===== config.mk =====
export PLATFORM = asap7
export DESIGN_NAME = nyq_sample_fifo
export DESIGN_NICKNAME = d
export VERILOG_FILES = /design/src/rtl/nyq_sample_fifo.sv
export SDC_FILE = /design/constraint.sdc
export NUM_CORES = 1
export LEC_CHECK = 0
export CELL_PAD_IN_SITES_DETAIL_PLACEMENT = 0
export CELL_PAD_IN_SITES_GLOBAL_PLACEMENT = 1
export CORE_UTILIZATION = 40
export CORNER = BC
export DETAILED_ROUTE_END_ITERATION = 16
export DONT_BUFFER_PORTS = 1
export GPL_TIMING_DRIVEN = 0
export PLACE_DENSITY_LB_ADDON = 0.15
export SLEW_MARGIN = 5
export SYNTH_ARGS = -nofsm -noshare
export SYNTH_HDL_FRONTEND = slang
export SYNTH_SLANG_ARGS = --single-unit
export TNS_END_PERCENT = 20

===== constraint.sdc =====
# times in ps, capacitances in fF
create_clock -name Clk_CI -period 480 [get_ports Clk_CI]
set_input_delay 144 -clock Clk_CI [delete_from_list [all_inputs] [get_ports Clk_CI]]
set_output_delay 144 -clock Clk_CI [all_outputs]
set_load 2 [all_outputs]

===== src/rtl/nyq_sample_fifo.sv =====
// Sample FIFO behind the Nyquist decimator: arithmetic-shift gain on capture, show-ahead valid/ready output.
// Optional build macro NYQ_FIFO_ROUND_EN adds round-half-up with saturation ahead of the shift.
module nyq_sample_fifo #(
  parameter int ADDR_WIDTH = 5,
  parameter int MEM_WIDTH  = 24,
  parameter int DATA_WIDTH = 24,
  parameter int DEPTH_LOG2 = 3
) (
  input  logic                  Clk_CI,
  input  logic                  Rst_RBI,
  input  logic                  WrEn_SI,
  input  logic [ADDR_WIDTH-1:0] Addr_DI,
  input  logic [MEM_WIDTH-1:0]  PAR_In_DI,
  input  logic [DATA_WIDTH-1:0] In_DI,
  input  logic                  InValid_SI,
  output logic [DATA_WIDTH-1:0] Out_DO,
  output logic                  OutValid_SO,
  input  logic                  OutReady_SI,
  output logic [DEPTH_LOG2:0]   Level_DO,
  output logic                  Full_SO,
  output logic                  Overflow_SO
);

  localparam int DEPTH = 1 << DEPTH_LOG2;
  localparam logic [4:0] SHIFT_MAX = 5'(DATA_WIDTH - 1);

  logic [4:0]            shift_q;
  logic                  flush_q;
  logic [DEPTH_LOG2:0]   wr_ptr_q, rd_ptr_q;
  logic                  overflow_q;
  logic [DATA_WIDTH-1:0] fifo_q [DEPTH];
  logic [DATA_WIDTH-1:0] gained;
  logic                  empty, full, pop, push;
  logic                  unused_par;

  // Only the low shift field and the flush bit are architected; the rest is don't-care.
  assign unused_par = ^PAR_In_DI[MEM_WIDTH-1:5];

  always_ff @(posedge Clk_CI or negedge Rst_RBI) begin
    if (!Rst_RBI) begin
      shift_q <= '0;
      flush_q <= 1'b0;
    end else if (WrEn_SI) begin
      if (Addr_DI == ADDR_WIDTH'(0))
        shift_q <= (PAR_In_DI[4:0] > SHIFT_MAX) ? SHIFT_MAX : PAR_In_DI[4:0];
      else if (Addr_DI == ADDR_WIDTH'(1))
        flush_q <= PAR_In_DI[0];
    end
  end

`ifdef NYQ_FIFO_ROUND_EN
  logic signed [DATA_WIDTH:0] rnd_half, rnd_ext, rnd_shf;

  always_comb begin
    rnd_half = '0;
    if (shift_q != 5'd0)
      rnd_half[shift_q - 5'd1] = 1'b1;
    rnd_ext = $signed({In_DI[DATA_WIDTH-1], In_DI}) + rnd_half;
    rnd_shf = rnd_ext >>> shift_q;
    // Top two bits disagree only when the rounded result left the signed sample range.
    if (rnd_shf[DATA_WIDTH] != rnd_shf[DATA_WIDTH-1])
      gained = {rnd_shf[DATA_WIDTH], {(DATA_WIDTH-1){~rnd_shf[DATA_WIDTH]}}};
    else
      gained = rnd_shf[DATA_WIDTH-1:0];
  end
`else
  always_comb begin
    gained = $signed(In_DI) >>> shift_q;
  end
`endif

  assign empty = (wr_ptr_q == rd_ptr_q);
  assign full  = (wr_ptr_q[DEPTH_LOG2] != rd_ptr_q[DEPTH_LOG2]) &&
                 (wr_ptr_q[DEPTH_LOG2-1:0] == rd_ptr_q[DEPTH_LOG2-1:0]);
  assign pop   = !flush_q && !empty && OutReady_SI;
  assign push  = !flush_q && InValid_SI && (!full || pop);

  always_ff @(posedge Clk_CI or negedge Rst_RBI) begin
    if (!Rst_RBI) begin
      wr_ptr_q   <= '0;
      rd_ptr_q   <= '0;
      overflow_q <= 1'b0;
    end else if (flush_q) begin
      wr_ptr_q   <= '0;
      rd_ptr_q   <= '0;
      overflow_q <= 1'b0;
    end else begin
      if (push)
        wr_ptr_q <= wr_ptr_q + 1'b1;
      if (pop)
        rd_ptr_q <= rd_ptr_q + 1'b1;
      if (InValid_SI && full && !pop)
        overflow_q <= 1'b1;
    end
  end

  // Storage needs no reset: entries are only visible between rd_ptr and wr_ptr.
  always_ff @(posedge Clk_CI) begin
    if (push)
      fifo_q[wr_ptr_q[DEPTH_LOG2-1:0]] <= gained;
  end

  assign Out_DO      = empty ? '0 : fifo_q[rd_ptr_q[DEPTH_LOG2-1:0]];
  assign OutValid_SO = !empty;
  assign Level_DO    = wr_ptr_q - rd_ptr_q;
  assign Full_SO     = full;
  assign Overflow_SO = overflow_q;

endmodule


==> results of run 1 <==
per-layer routing:
metal / wire (um) / track usage / up-vias
M1: - / - / 4683
M2: 1924 / 0.2516 / 7050
M3: 2303 / 0.2290 / 584
M4: 331 / 0.02520 / 102
M5: 133 / 0.02290 / 0
M6: 0 / 0 / 0
M7: 0 / 0 / -
synth_stat cells, drive strengths merged:
| cell | count | area, um^2 |
|---|---|---|
| AND2 | 43 | 3.820 |
| AND3 | 11 | 0.9623 |
| AND4 | 2 | 0.2187 |
| AO21 | 140 | 12.25 |
| AO22 | 13 | 1.706 |
| AO221 | 6 | 0.8748 |
| AO222 | 2 | 0.3499 |
| AO32 | 2 | 0.2333 |
| AOI21 | 19 | 2.216 |
| AOI211 | 6 | 1.050 |
| AOI221 | 4 | 0.8165 |
| BUF | 115 | 9.462 |
| DFFASRHQN | 15 | 5.686 |
| DFFHQN | 192 | 55.99 |
| FA | 2 | 0.4082 |
| INV | 132 | 5.803 |
| NAND2 | 234 | 20.59 |
| NAND3 | 7 | 1.385 |
| NOR2 | 36 | 3.149 |
| OA21 | 189 | 19.29 |
| OA211 | 117 | 13.65 |
| OA222 | 1 | 0.1750 |
| OA31 | 1 | 0.2187 |
| OA33 | 2 | 0.2916 |
| OAI21 | 7 | 0.8165 |
| OAI22 | 2 | 0.2916 |
| OR2 | 7 | 0.6124 |
| OR3 | 36 | 3.149 |
| OR4 | 6 | 0.6124 |
| OR5 | 4 | 0.4666 |
| TIEHI | 1 | 0.04374 |
| XNOR2 | 4 | 0.6415 |
| XOR2 | 6 | 0.9769 |
sequential cells by signal, summed over array words and instances (netlist names):
register and cells:
fifo_q 192, flush_q 1, wr_ptr_q 4, shift_q 5, rd_ptr_q 4, Overflow_SO 1
metrics by stage:
| step | power (mW) | hold slack, ps | setup WS [ps] | std cells |
|---|---|---|---|---|
| floorplan | 1.374 | 36.53 | 132.1 | 1378 |
| global placement | 1.461 | 37.58 | 97.37 | 1528 |
| detailed placement | 1.461 | 38.05 | 99.40 | 1528 |
| CTS | 1.957 | 38.40 | 17.15 | 1565 |
| global route | 2.006 | 40.43 | 5.099 | 1565 |
| finish | 1.950 | 38.17 | 19.51 | 1565 |
worst reg2reg max path, delay by kind of cell, from the launching register on:
family                    cells  stage delay [ps]
buffers and inverters         3               81
AOI/OAI and AO/OA             1               26
DFF                           1               51
xor gates and xnor gates      1               26
and+or+nand+nor               3               83
final timing paths:
check,startpoint,to
setup / recovery,rd_ptr_q[0]$_DFFE_PN0P_,Level_DO[2]
hold / removal,fifo_q[0][15]$_DFFE_PP_,fifo_q[0][15]$_DFFE_PP_
setup reg to reg,rd_ptr_q[2]$_DFFE_PN0P_,fifo_q[4][9]$_DFFE_PP_
hold reg to reg,fifo_q[0][15]$_DFFE_PP_,fifo_q[0][15]$_DFFE_PP_
max in group asynchronous,Rst_RBI,wr_ptr_q[0]$_DFFE_PN0P_
min in group asynchronous,Rst_RBI,shift_q[0]$_DFFE_PN0P_
layout make-up:
class | count | share of cell area
inverter | 132 | 0.03250
clock buffer | 37 | 0.03005
sequential | 207 | 0.3454
buffer | 115 | 0.05300
tie | 15 | 0.003675
tap | 150 | 0.02450
multi-input combinational | 909 | 0.5109
kinds of logic (layout without fill, tap and decap cells):
| family | Yosys count | after routing | synth area share |
|---|---|---|---|
| buf+inv | 247 | 284 | 0.09076 |
| xor+xnor | 10 | 10 | 0.009622 |
| fa+ha+maj | 2 | 2 | 0.002427 |
| simple gates | 386 | 386 | 0.2079 |
| other cells | 1 | 15 | 0.0002601 |
| compound gates | 511 | 511 | 0.3224 |
| flops | 207 | 207 | 0.3667 |
power groups by stage:
stage / combinational (mW) / clock, mW / sequential [mW]
after floorplan: 0.535 / 0 / 0.839
after global placement: 0.618 / 0 / 0.843
after detailed placement: 0.619 / 0 / 0.843
after CTS: 0.621 / 0.513 / 0.823
after global routing: 0.645 / 0.535 / 0.826
final: 0.621 / 0.506 / 0.823
==> flow_summary_export.csv, run 1 <==
group,metric,value,unit
floorplanning,core_area,414.4,um^2
worst_setup_path,crit_chain,"BUFx4f, BUFx2, BUFx2, INVx1, AND2x2, FAx1, FAx1, INVx1",
worst_setup_path,setup.reg_to_reg.worst_slack,202,ps
cts,cts_resized,0,
floorplanning,ioPinCount,89,
detailed_routing,drt_iter0_markers,217,
finish,fin_util,0.4308,
power,p_sw,0.5883,mW
finish,layout.nets,1466,
placed_design,place_area,173.2,um^2
worst_setup_path,path_class,"register to primary output",
cts,cts_made_buffers,26,
power,seq_power_share,0.422,
placed_design,hpwl,3.429,mm
detailed_routing,routed_wirelength,4.693,mm
power,p_per_area,10920,nW/um^2
detailed_routing,dr_total_vias,12420,
detailed_routing,drtPass1Iterations,4,
cts,cts_post_setup_buffers_inserted,0,
finish,stdcell_area,178.5,um^2
cts,clock-root-buffer,"BUFx4",
global_routing,grt_pass1_vias,11030,
power,switching_share,0.3017,
cts,cts-htree-levels,1,
worst_setup_path,max_stage_delay,47,ps
yosys,ys_warn_count,1,
power,ir_drop,2.575,mV
worst_setup_path,slowest_stage,"FAx1",
worst_setup_path,critPathRequiredTime,336,ps
worst_setup_path,cp.buffers_inverters,5,
finish,register_area,61.67,um^2
finish,drive_gt1_frac,0.3739,
power,p_clk_frac,0.260,
finish,antenna_cells,0,
finish,n_fill_cell,2258,
power,pwr-share-comb,0.318,
outcome,status,"finished clean",
detailed_routing,drc,0,
cts,tritoncts,"done",
power,internal_power,1.361,mW
sta,finalClockSkew,5.335,ps
global_routing,grtUsageTotal,0.1091,
worst_setup_path,reg2reg_depth,8,
detailed_routing,via_per_inst,7.935,
placed_design,io_buffers,0,
worst_setup_path,cp.depth,8,
sta,fin_crit,460.5,ps
yosys,syn-instance-count,1364,
sta,setup_viol,0,
yosys,netlist_area,168.2,um^2
sta,hold_viol,0,
finish,final_common_cell,"NAND2x1",
finish,multiInputGateArea,91.21,um^2
yosys,ys_types,42,
cts,holdBufCountCts,0,
sta,slew_headroom,0.7694,
finish,synthToLayoutAreaGrowth,6.155,%
placed_design,gp_congestion,0.5814,
detailed_routing,routedWlPerCell,2.999,um
sta,finalMaxSlewViolations,0,
cts,clkSinkCount,207,
sta,fmax,2172,MHz
floorplanning,rows,75,
sta,timing.setup.tns,0,ps
global_routing,grt_overflow_total,0,
worst_hold_path,hold_class,"register to register",
floorplanning,die_w,22.51,um
sta,tightest_slew,73.79,ps
floorplanning,dieArea,506.5,um^2
worst_setup_path,cp-start-kind,"register",
cts,clockBufferDepth,3,
floorplanning,initial_utilization,0.4058,
power,p_leak,127.8,nW
worst_setup_path,worst_setup_path_end_kind,"primary output",
worst_setup_path,crit_arrival,316,ps
yosys,ys_ff_latch,207,
worst_setup_path,cp_top_family,"buffers and inverters",
detailed_routing,ant_nets,0,
cts,clk-insertion-delay-late,74,ps
yosys,ys_seq_area_frac,0.3667,
worst_setup_path,cp_max_fo,10,
floorplanning,die_y,22.51,um
sta,fin_crit_sh,0.9594,
sta,rsz0062_at_grt,"no",
flow_run,maxCapViolations,0,
cts,clkTransAtPathRegs,12,ps
worst_hold_path,whs_path_depth,1,
yosys,syn_area_per_cell,0.1233,um^2
global_routing,grt_max_degree,16,
finish,final_cell_mix,"NAND2x1, DFFHQNx1, OA21x2",
global_routing,grt_pass1_wl,6.734,mm
No activity file was read; power rests on OpenSTA's default activity.
==> inputs of run 2 (changes only) <==
Settings changed: PLACE_DENSITY_LB_ADDON 0.15 to 0.1.
==> run 2 against run 1 <==
  * Via count is 0.89% lower
  * Final cell count is 0.77% higher
  * Sequential power hardly changed
  * Global-route usage decreased by 0.29 points
  * Wire length decreased by 3.2%
  * Critical path type unchanged
==> flow_summary_export.csv, run 2 (same netlist as run 1, synthesis figures left out) <==
group,metric,value,unit
power,ir_drop,3.154,mV
finish,n_fill_cell,2228,
cts,clk-insertion-delay-late,73,ps
placed_design,place_area,173.2,um^2
finish,drive_gt1_frac,0.3791,
global_routing,grt_overflow_total,0,
floorplanning,die_w,22.51,um
sta,slew_headroom,0.7700,
sta,fin_crit,445.4,ps
worst_setup_path,worst_setup_path_end_kind,"primary output",
sta,setup_viol,0,
cts,cts_resized,0,
cts,clockBufferDepth,3,
finish,synthToLayoutAreaGrowth,6.831,%
sta,finalClockSkew,5.646,ps
worst_setup_path,cp-start-kind,"register",
flow_run,maxCapViolations,0,
power,finalPower,1.995,mW
global_routing,grt_pass1_wl,6.626,mm
finish,stdcell_area,179.7,um^2
floorplanning,core_area,414.4,um^2
cts,cts_made_buffers,27,
floorplanning,rows,75,
floorplanning,dieArea,506.5,um^2
global_routing,grt_pass1_vias,11030,
finish,instances_no_fill,1577,
placed_design,dp_cells,1528,
floorplanning,initial_utilization,0.4058,
detailed_routing,drt_iter0_markers,264,
cts,clkSinkCount,207,
detailed_routing,via_per_inst,7.805,
cts,holdBufCountCts,0,
floorplanning,ioPinCount,89,
detailed_routing,routedWlPerCell,2.881,um
sta,rsz0062_at_grt,"no",
sta,fin_crit_sh,0.9279,
cts,cts_post_setup_buffers_inserted,0,
sta,timing.setup.tns,0,ps
cts,clock-root-buffer,"BUFx4",
finish,final_cell_mix,"NAND2x1, DFFHQNx1, OA21x2",
placed_design,hpwl,3.368,mm
power,p_per_area,11100,nW/um^2
worst_setup_path,path_class,"register to primary output",
cts,clkTransAtPathRegs,12,ps
detailed_routing,dr_total_vias,12310,
finish,final_common_cell,"NAND2x1",
finish,layout.nets,1467,
detailed_routing,drc,0,
power,p_leak,128.4,nW
sta,fmax,2245,MHz
sta,hold_viol,0,
floorplanning,die_y,22.51,um
worst_setup_path,cp_max_fo,10,
placed_design,io_buffers,0,
cts,tritoncts,"done",
detailed_routing,routed_wirelength,4.544,mm
detailed_routing,drtPass1Iterations,4,
global_routing,grt_max_degree,16,
worst_setup_path,crit_arrival,301,ps
worst_hold_path,hold_class,"register to register",
cts,cts-htree-levels,1,
worst_setup_path,critPathRequiredTime,336,ps
detailed_routing,ant_nets,0,
global_routing,grtUsageTotal,0.1063,
sta,tightest_slew,73.60,ps
sta,finalMaxSlewViolations,0,
finish,antenna_cells,0,
finish,largest_reg_flops,192,
outcome,status,"finished clean",
placed_design,gp_congestion,0.5720,
run 2: cell types whose count changed in the layout (fill, tap and decap cells not counted):
cell,change
BUFx2,+9
BUFx4,+2
BUFx4f,-1
CKINVDCx5p33,+1
INVx3,+1
run 2: final cells by class:
| type | instances | area [um^2] | share of cell area |
|---|---|---|---|
| tie cells | 15 | 0.6561 | 0.003651 |
| inverters | 132 | 5.803 | 0.03229 |
| plain buffers | 115 | 9.462 | 0.05266 |
| multi-input cells | 909 | 91.21 | 0.5076 |
| well taps | 150 | 4.374 | 0.02434 |
| clock inverters | 2 | 0.3937 | 0.002191 |
| clock buffers | 47 | 6.109 | 0.03400 |
| flip-flops and latches | 207 | 61.67 | 0.3432 |
run 2: critical path, stage by stage (launching register included):
cell	delay (ps)
DFFASRHQNx1	40
BUFx4f	20
BUFx2	27
BUFx2	31
INVx1	15
AND2x2	19
FAx1	17
FAx1	24
XNOR2x2	32
run 2: worst paths after layout:
path	from	to	slack [ps]	cells after the start
worst max-delay path	rd_ptr_q[0]$_DFFE_PN0P_	Level_DO[3]	35	8
worst min-delay path	fifo_q[0][15]$_DFFE_PP_	fifo_q[0][15]$_DFFE_PP_	38	1
worst max register to register	shift_q[0]$_DFFE_PN0P_	fifo_q[0][11]$_DFFE_PP_	203	7
worst min register to register	fifo_q[0][15]$_DFFE_PP_	fifo_q[0][15]$_DFFE_PP_	38	1
min in group asynchronous	Rst_RBI	flush_q$_DFFE_PN0P_	52	0
max in group asynchronous	Rst_RBI	wr_ptr_q[0]$_DFFE_PN0P_	413	0
run 2: metal layers:
layer / vias to the layer above / share of wire / global-route usage / wire length (um)
M4: 88 / 0.058 / 0.01739 / 265
M5: 0 / 0.028 / 0.02354 / 129
M6: 0 / 0 / 0 / 0
M2: 7011 / 0.41 / 0.2437 / 1850
M3: 512 / 0.51 / 0.2286 / 2299
M7: - / 0 / 0 / 0
M1: 4697 / - / - / -
run 2: metrics by stage:
stage / utilization / hold slack, ps / setup WS [ps]
global route: 0.4336 / 38.86 / 17.27
CTS: 0.4336 / 38.15 / 29.21
detailed placement: 0.4179 / 37.82 / 109.7
global placement: 0.4179 / 37.51 / 109.4
floorplan: - / 36.53 / 132.1
finish: 0.4336 / 37.95 / 34.59
run 2: report_power, final:
| group | internal, mW | switching [mW] | total [mW] |
|---|---|---|---|
| logic | 0.312 | 0.310 | 0.622 |
| clock network | 0.305 | 0.246 | 0.552 |
| registers | 0.775 | 0.0469 | 0.822 |
==> inputs of run 3 (changes only) <==
Settings changed: CORE_ASPECT_RATIO set to 1.1.
==> run 3 against run 2 <==
  * Final area decreased by 0.80%
  * Worst setup slack improved by 1.0 ps
  * Die area about the same
  * Global-route usage increased by 0.12 points
  * First-iteration DRC count increased by 20%
  * Wire length grew 2.3%
==> flow_summary_export.csv, run 3 (same netlist as run 1, synthesis figures left out) <==
group,metric,value,unit
global_routing,grtUsageTotal,0.1075,
detailed_routing,drt_iter0_markers,316,
power,finalPower,1.944,mW
worst_setup_path,cp-start-kind,"register",
worst_setup_path,setup.reg_to_reg.worst_slack,201,ps
worst_setup_path,reg2reg_depth,7,
worst_setup_path,critPathRequiredTime,336,ps
cts,cts-htree-levels,1,
cts,clockBufferDepth,3,
cts,tritoncts,"done",
finish,largest_reg_flops,192,
power,p_leak,128.0,nW
worst_setup_path,r2r-end,"fifo_q[7][16]$_DFFE_PP_",
placed_design,hpwl,3.427,mm
cts,cts_made_buffers,13,
worst_setup_path,r2r_start,"rd_ptr_q[2]$_DFFE_PN0P_",
sta,setup_viol,0,
floorplanning,initial_utilization,0.4045,
global_routing,grt_pass1_wl,6.657,mm
finish,final_common_cell,"NAND2x1",
sta,tightest_slew,72.32,ps
sta,fin_crit_sh,0.9258,
finish,synthToLayoutAreaGrowth,5.981,%
cts,clock-root-buffer,"BUFx8",
sta,finalClockSkew,6.362,ps
finish,final_cell_mix,"NAND2x1, DFFHQNx1, OA21x2",
placed_design,gp_congestion,0.5819,
flow_run,maxCapViolations,0,
power,ir_drop,3.094,mV
global_routing,grt_overflow_total,0,
global_routing,grt_pass1_vias,10740,
power,p_per_area,10910,nW/um^2
cts,clk-insertion-delay-late,62,ps
worst_setup_path,slowest_stage,"DFFASRHQNx1",
detailed_routing,routedWlPerCell,2.986,um
floorplanning,die_y,23.51,um
floorplanning,ioPinCount,89,
sta,fin_crit,444.4,ps
worst_setup_path,path_class,"register to primary output",
placed_design,io_buffers,0,
cts,clkTransAtPathRegs,14,ps
finish,fin_util,0.4287,
floorplanning,die_w,21.55,um
global_routing,grt_max_degree,25,
worst_hold_path,hold_class,"register to register",
worst_setup_path,crit_chain,"BUFx4f, BUFx2, BUFx2, INVx1, AND2x2, FAx1, FAx1, INVx1",
worst_setup_path,cp_max_fo,10,
worst_setup_path,cp-startpoint,"rd_ptr_q[0]$_DFFE_PN0P_",
worst_setup_path,worst_setup_path_end_kind,"primary output",
cts,clkSinkCount,207,
sta,hold_viol,0,
sta,slew_headroom,0.7740,
detailed_routing,via_per_inst,7.904,
sta,finalMaxSlewViolations,0,
worst_setup_path,crit_arrival,300,ps
worst_setup_path,crit_end,"Level_DO[2]",
floorplanning,rows,79,
sta,fmax,2250,MHz
finish,drive_gt1_frac,0.3667,
floorplanning,dieArea,506.6,um^2
detailed_routing,dr_total_vias,12310,
cts,holdBufCountCts,0,
outcome,status,"finished clean",
detailed_routing,drtPass1Iterations,4,
finish,antenna_cells,0,
cts,cts_resized,0,
worst_setup_path,max_stage_delay,42,ps
cts,cts_post_setup_buffers_inserted,0,
sta,timing.setup.tns,0,ps
finish,n_fill_cell,2176,
detailed_routing,drc,0,
sta,rsz0062_at_grt,"no",
detailed_routing,routed_wirelength,4.649,mm
floorplanning,core_area,415.8,um^2
finish,layout.nets,1453,
detailed_routing,ant_nets,0,
run 3: cell types whose count changed in the layout (fill, tap and decap cells not counted), sizes merged:
cell / before / now
BUF: 162 / 133
CKINVDC: 1 / 0
INV: 133 / 135
run 3: power by group:
group / total [mW] / switching [mW] / internal [mW]
Clock: 0.513 / 0.242 / 0.271
Sequential: 0.819 / 0.0462 / 0.773
Combinational: 0.613 / 0.301 / 0.312
run 3: critical path, delay by kind of cell, from the launching register on:
kind	cells	cell delay (ps)
buffers and inverters	5	112
adder cells (fa/ha/maj)	2	59
flip-flops	1	42
AND/OR/NAND/NOR	1	19
run 3: per-layer routing:
layer | vias to the layer above | GRT usage | share of wire | wire length [um]
M1 | 4656 | - | - | -
M2 | 6992 | 0.2632 | 0.42 | 1950
M3 | 596 | 0.2207 | 0.49 | 2258
M4 | 63 | 0.02678 | 0.081 | 377
M5 | 0 | 0.01163 | 0.013 | 62
M6 | 0 | 0 | 0 | 0
M7 | - | 0 | 0 | 0
run 3: worst min-delay path by stage:
| stage | startpoint | endpoint | depth (start not counted) |
|---|---|---|---|
| global route | fifo_q[0][15]$_DFFE_PP_ | fifo_q[0][15]$_DFFE_PP_ | 1 |
| finish | fifo_q[0][15]$_DFFE_PP_ | fifo_q[0][15]$_DFFE_PP_ | 1 |
| CTS | fifo_q[0][15]$_DFFE_PP_ | fifo_q[0][15]$_DFFE_PP_ | 1 |
| global placement | fifo_q[0][15]$_DFFE_PP_ | fifo_q[0][15]$_DFFE_PP_ | 1 |
| floorplan | fifo_q[0][15]$_DFFE_PP_ | fifo_q[0][15]$_DFFE_PP_ | 1 |
| detailed placement | fifo_q[0][15]$_DFFE_PP_ | fifo_q[0][15]$_DFFE_PP_ | 1 |
run 3: cell type report:
cell class                      instances  area, um^2  area share
Tie cell                               15      0.6561    0.003681
Tap cell                              158       4.607     0.02585
Clock buffer                           18       4.622     0.02593
Inverter                              132       5.803     0.03255
Buffer                                115       9.462     0.05308
Sequential cell                       207       61.67      0.3460
Clock inverter                          3      0.2187    0.001227
Multi-Input combinational cell        909       91.21      0.5117
run 3: metrics by stage:
stage | worst slack [ps] | area (um^2) | std cells | hold WS, ps
after global placement | 103.2 | 173.4 | 1536 | 37.42
after floorplan | 132.1 | 168.8 | 1378 | 36.53
after global routing | 26.16 | 178.3 | 1557 | 39.25
after detailed placement | 104.2 | 173.4 | 1536 | 38.24
after CTS | 35.52 | 178.3 | 1557 | 38.51
final | 35.60 | 178.3 | 1557 | 38.31
